$ cat config.mk
export PLATFORM = ihp-sg13g2
export DESIGN_NAME = sram_fifo_tx
export DESIGN_NICKNAME = d
export VERILOG_FILES = /design/src/rtl/sram_fifo_tx_pkg.sv /design/src/rtl/sram_fifo_tx_bit_timer.sv /design/src/rtl/sram_fifo_tx.sv
export SDC_FILE = /design/constraint.sdc
export NUM_CORES = 1
export LEC_CHECK = 0
export BUFFER_PORTS_ARGS = -buffer_cell sg13g2_buf_2
export CAP_MARGIN = 30
export CORE_MARGIN = 25
export CORE_UTILIZATION = 45
export CTS_BUF_LIST = sg13g2_buf_16
export CTS_CLUSTER_SIZE = 5
export DETAILED_ROUTE_END_ITERATION = 10
export GPL_ROUTABILITY_DRIVEN = 0
export HOLD_SLACK_MARGIN = 0.15
export PLACE_DENSITY = 0.64
export SLEW_MARGIN = 20
export SYNTH_ARGS = -nofsm -noshare
export SYNTH_HDL_FRONTEND = slang
export SYNTH_SLANG_ARGS = --single-unit
$ cat constraint.sdc
create_clock -name clk -period 3.94 [get_ports clk]
set_clock_uncertainty 0.15 [all_clocks]
set_input_delay 0 -clock clk [delete_from_list [all_inputs] [get_ports clk]]
set_output_delay 0 -clock clk [all_outputs]
set_load 0.01 [all_outputs]
$ cat src/rtl/sram_fifo_tx_pkg.sv
// sram_fifo_tx_pkg
//   Shared definitions for the serial FIFO transmitter:
//   - state encodings (3-bit, IDLE=0 .. STOP=5)
//   - idle line level of the serial output
//   - width helper for counters sized by $clog2 with a floor of 1 bit
package sram_fifo_tx_pkg;

  typedef enum logic [2:0] {
    S_IDLE  = 3'd0,
    S_FETCH = 3'd1,
    S_LOAD  = 3'd2,
    S_START = 3'd3,
    S_DATA  = 3'd4,
    S_STOP  = 3'd5
  } state_t;

  localparam logic IDLE_LEVEL = 1'b1;

  // Counter width for a count of n: $clog2(n), never narrower than 1 bit.
  function automatic int cnt_width(input int n);
    return (n <= 2) ? 1 : $clog2(n);
  endfunction

endpackage

$ cat src/rtl/sram_fifo_tx_bit_timer.sv
// bit_timer
//   Free-running bit-period timer. Counts 0..CLKS_PER_BIT-1 and wraps.
//   Ports:
//     clk       in   clock, rising edge
//     rst       in   asynchronous active-high reset
//     clear     in   restart the period (asserted on every parent state change)
//     tick      out  high on the last cycle of each bit period
//     tick_next out  value tick will have in the next cycle; lets the parent
//                    register outputs that line up with the last cycle
module bit_timer
  import sram_fifo_tx_pkg::*;
#(
  parameter int CLKS_PER_BIT = 4
) (
  input  logic clk,
  input  logic rst,
  input  logic clear,
  output logic tick,
  output logic tick_next
);

  localparam int TW = cnt_width(CLKS_PER_BIT);
  localparam logic [TW-1:0] LAST = TW'(CLKS_PER_BIT - 1);

  logic [TW-1:0] r_count;
  logic [TW-1:0] w_count_next;

  // NOTE: every signal assigned in always_comb gets a default first, so no
  // path leaves it unassigned and no latch is inferred.
  always_comb begin
    w_count_next = r_count + TW'(1);
    if (clear || (r_count == LAST)) begin
      w_count_next = '0;
    end
  end

  // NOTE: sequential state uses non-blocking assignments so every flop
  // samples pre-edge values regardless of statement order.
  always_ff @(posedge clk or posedge rst) begin
    if (rst) begin
      r_count <= '0;
    end else begin
      r_count <= w_count_next;
    end
  end

  assign tick      = (r_count == LAST);
  assign tick_next = (w_count_next == LAST);

endmodule

$ cat src/rtl/sram_fifo_tx.sv
// sram_fifo_tx
//   Drains an 8-bit SRAM FIFO one packet at a time and shifts each packet out
//   LSB first, framed by a start bit (0) and a stop bit (1), each bit held for
//   CLKS_PER_BIT cycles. The FIFO has no protection of its own, so every read
//   is gated by fifo_empty.
//   Ports:
//     clk        in   clock, rising edge
//     rst        in   asynchronous active-high reset
//     enable     in   permits starting a new frame (checked only in IDLE and
//                     on the last stop-bit cycle)
//     fifo_empty in   FIFO holds no unread packet
//     fifo_read  out  one-cycle read strobe to the FIFO
//     fifo_data  in   FIFO output packet, valid the cycle after fifo_read
//     tx         out  serial line, idles high
//     busy       out  high whenever the FSM is not idle
//     done       out  one-cycle pulse on the final stop-bit cycle
module sram_fifo_tx
  import sram_fifo_tx_pkg::*;
#(
  parameter int BITS         = 8,
  parameter int CLKS_PER_BIT = 4
) (
  input  logic            clk,
  input  logic            rst,
  input  logic            enable,
  input  logic            fifo_empty,
  output logic            fifo_read,
  input  logic [BITS-1:0] fifo_data,
  output logic            tx,
  output logic            busy,
  output logic            done
);

  localparam int CW = cnt_width(BITS);
  localparam logic [CW-1:0] LAST_BIT = CW'(BITS - 1);

  state_t          r_state;
  state_t          w_state_next;
  logic [BITS-1:0] r_shift;
  logic [BITS-1:0] w_shift_next;
  logic [CW-1:0]   r_bit_cnt;
  logic [CW-1:0]   w_bit_cnt_next;
  logic            r_tx;
  logic            r_fifo_read;
  logic            r_busy;
  logic            r_done;
  logic            w_tx_next;
  logic            w_done_next;
  logic            w_tick;
  logic            w_tick_next;
  logic            w_state_change;
  logic            w_start_ok;

  assign w_start_ok     = enable && !fifo_empty;
  assign w_state_change = (w_state_next != r_state);

  bit_timer #(
    .CLKS_PER_BIT(CLKS_PER_BIT)
  ) u_bit_timer (
    .clk      (clk),
    .rst      (rst),
    .clear    (w_state_change),
    .tick     (w_tick),
    .tick_next(w_tick_next)
  );

  // Next-state logic.
  always_comb begin
    w_state_next = r_state;
    case (r_state)
      S_IDLE:  if (w_start_ok) w_state_next = S_FETCH;
      S_FETCH: w_state_next = S_LOAD;
      S_LOAD:  w_state_next = S_START;
      S_START: if (w_tick) w_state_next = S_DATA;
      S_DATA:  if (w_tick && (r_bit_cnt == LAST_BIT)) w_state_next = S_STOP;
      S_STOP:  if (w_tick) w_state_next = w_start_ok ? S_FETCH : S_IDLE;
      default: w_state_next = S_IDLE;
    endcase
  end

  // Datapath: packet captured in LOAD (the cycle fifo_data is valid), then
  // shifted right once per completed data bit so bit 0 is always the one on air.
  always_comb begin
    w_bit_cnt_next = r_bit_cnt;
    w_shift_next   = r_shift;
    if (w_state_change) begin
      w_bit_cnt_next = '0;
    end
    if (r_state == S_LOAD) begin
      w_shift_next = fifo_data;
    end else if ((r_state == S_DATA) && w_tick && !w_state_change) begin
      w_bit_cnt_next = r_bit_cnt + CW'(1);
      w_shift_next   = r_shift >> 1;
    end
  end

  // Outputs are registered from the next state so they change together with
  // the state register rather than a cycle later.
  always_comb begin
    w_tx_next = IDLE_LEVEL;
    case (w_state_next)
      S_START: w_tx_next = 1'b0;
      S_DATA:  w_tx_next = w_shift_next[0];
      default: w_tx_next = IDLE_LEVEL;
    endcase
    w_done_next = (w_state_next == S_STOP) && w_tick_next;
  end

  always_ff @(posedge clk or posedge rst) begin
    if (rst) begin
      r_state     <= S_IDLE;
      r_shift     <= '0;
      r_bit_cnt   <= '0;
      r_tx        <= IDLE_LEVEL;
      r_fifo_read <= 1'b0;
      r_busy      <= 1'b0;
      r_done      <= 1'b0;
    end else begin
      r_state     <= w_state_next;
      r_shift     <= w_shift_next;
      r_bit_cnt   <= w_bit_cnt_next;
      r_tx        <= w_tx_next;
      r_fifo_read <= (w_state_next == S_FETCH);
      r_busy      <= (w_state_next != S_IDLE);
      r_done      <= w_done_next;
    end
  end

  assign tx        = r_tx;
  assign fifo_read = r_fifo_read;
  assign busy      = r_busy;
  assign done      = r_done;

endmodule
==> flow_metrics.tcl <==
set metrics [dict create \
    dr_wl_metal3_mm 1.272 \
    fin_crit_sh 0.3222 \
    drt_first_pass_iters 4 \
    r2r-end "r_shift[5]" \
    p_sw_mw 0.1715 \
    wire_per_inst_um 21.95 \
    dr_total_vias 810 \
    hold_path.class "flip-flop to flip-flop" \
    p_leak_nw 107.9 \
    crit_path_start "enable" \
    design_area_sq_um 2332 \
    fp-row-count 16 \
    grtUsagemetal4 0 \
    clk_transition_reported_paths_ns 0.02 \
    syn_avg_cell_area_sq_um 17.12 \
    synth.distinct_cells 24 \
    first_global_vias 866 \
    critical_path.max_fanout 4 \
    ios 16 \
    synthCells 105 \
    intPower_mw 0.6137 \
    hpwl_mm 2.343 \
    fin_ws_ns 2.671 \
    grtUsagemetal3 0.05786 \
    grt_max_degree 9 \
    place_area_sq_um 1909 \
    synthesis.nets 117 \
    syn_to_final_growth_pct 29.67 \
    cts-root-buf "buf_16" \
    cts_sinks 20 \
    setup_viol 0 \
    worstPathRequired_ns 3.80 \
    grt_pass1_wl_mm 5.083 \
    rr_worst_depth 5 \
    tightest_slew_ns 0.2248 \
    fanout_violations 0 \
    tns_ns 0 \
    worstSkewPairLatency_ns 0.13 \
    max_cap_viol_count 0 \
    start_kind "primary input" \
    crit_arrival_ns 1.13 \
    coreArea_sq_um 3774 \
    p_sw_frac 0.2184 \
    p_clk_frac 0.313 \
    ctsResizeCount 0 \
    place_inst 124 \
    wl_metal4_um 45 \
    post-synth-top-area-cell "dfrbpq_1" \
    clk_path_buf_depth 2 \
    maxSlewHeadroom 0.9103 \
    busiest_layer "Metal2" \
    layout-drive-gt1-share 0.1631 \
    die_w_um 113.2 \
    metal2_usage 0.1008 \
    fmax_ghz 0.7878 \
    numCtsBuffers 5 \
    p_per_area_nw_per_um2 336.8 \
    layout_commonest_cell "dfrbpq_1" \
    fin_util 0.6178 \
    timing.hold.ws_ns 0.1522 \
    power.total_mw 0.7853 \
    ant_nets 0 \
    ir_drop_v 0.002919 \
    synth_seq_cells 20 \
    combPwrFrac 0.187 \
    grt.total_usage 0.03836 \
    drcViolationCount 0 \
    r2r_start "r_state[2]" \
    end_kind "flip-flop" \
    status "finished clean" \
    tapCellCount 0 \
    initial_utilization 0.4764 \
    critical_path_class "primary input to flip-flop" \
    wl_metal2_mm 1.777 \
    overflow 0 \
    synth_top_area_frac 0.5450 \
    rsz0062_at_grt "no" \
    crit_end "busy" \
    grt_antenna_before_repair 0 \
    fin_crit_ns 1.269 \
    ys_seq_area_frac 0.5450 \
    cts_max_level 2 \
    die_y_um 113.2 \
    diodes 0 \
    ys_warn_count 1 \
    die_area_sq_um 12820 \
    place_worst_setup_slack_ns 2.702 \
    syn_area_sq_um 1798 \
    synth_area_leaders "dfrbpq_1, o21ai_1, nor2_1" \
    wirelength_mm 3.095 \
    hold_viol_final 0 \
    port_buffers 15 \
    drt_iter0_markers 38 \
    rrSetupSlack_ns 2.70 \
    drv_slew 0 \
    final_cells 141 \
    drt-vias-per-instance 5.745 \
    final_nets 155 \
    final_cell_mix "dfrbpq_1, buf_2, o21ai_1" \
    p_seq_frac 0.500 \
    cts_tree "done" \
]
## sequential cells by signal, summed over array words and instances (netlist names)
signal and count:
busy 1, u_bit_timer.r_count 2, tx 1, fifo_read 1
r_state 3, r_bit_cnt 3, r_shift 8, done 1
## logic make-up after synthesis
group,share of synthesized area
AO/OA/AOI/OAI,0.1472
XOR/XNOR,0.02422
buffers and inverters,0.07670
flip-flops,0.5450
multiplexers,0.01009
AND/OR/NAND/NOR,0.1968
## layout make-up
| cell class | instances | area (sq um) |
|---|---|---|
| Clock buffer | 5 | 226.8 |
| Inverter | 10 | 54.43 |
| Fill cell | 191 | 1442 |
| Sequential cell | 20 | 979.8 |
| Multi-Input combinational cell | 71 | 680.4 |
| Timing Repair Buffer | 35 | 390.1 |
## worst max-delay path, cell delays in order
cell and delay [ns]:
dlygate4sd3_1 0.36, buf_2 0.08, nor2b_1 0.15, dlygate4sd3_1 0.43, nor2_1 0.04, a21oi_1 0.07
## synth_stat cells (all sizes together)
master / instances
and3: 2
a221oi: 1
inv: 10
buf: 4
a21o: 1
nand2: 9
a22oi: 6
mux2: 1
or2: 2
o21ai: 14
nand2b: 3
and2: 1
dfrbpq: 20
nor4: 1
xnor2: 3
a21oi: 5
nor3: 5
nor2: 12
nor2b: 3
nand3: 2
## power groups by stage
stage	clock (mW)	sequential [mW]	combinational, mW
after detailed placement	0	0.394	0.141
after CTS	0.249	0.392	0.148
final	0.246	0.392	0.147
after global placement	0	0.392	0.136
after global routing	0.258	0.399	0.169
after floorplan	0	0.385	0.122
## how the worst min path moves through the flow
stage                 startpoint  depth (start not counted)          to  slack (ns)
floorplan           fifo_data[0]                          2  r_shift[0]       -0.06
global placement    fifo_data[7]                          3  r_shift[7]        0.01
detailed placement  fifo_data[0]                          3  r_shift[0]        0.02
CTS                   r_shift[6]                          2  r_shift[6]        0.15
global route          r_shift[6]                          2  r_shift[6]        0.17
finish                r_shift[2]                          2  r_shift[2]        0.15
## layer usage
metal   up-vias  part of all wire
Metal3       16              0.41
Metal2      348              0.57
Metal4        0             0.015
Metal5        -                 0
Metal1      446                 -
## timing repair
action / in CTS / in global routing
endpoints found under the hold margin: 16 / 0
hold buffers: 12 / 0
setup buffers: 0 / 0
Note: power is estimated with default switching activity, not from simulation.
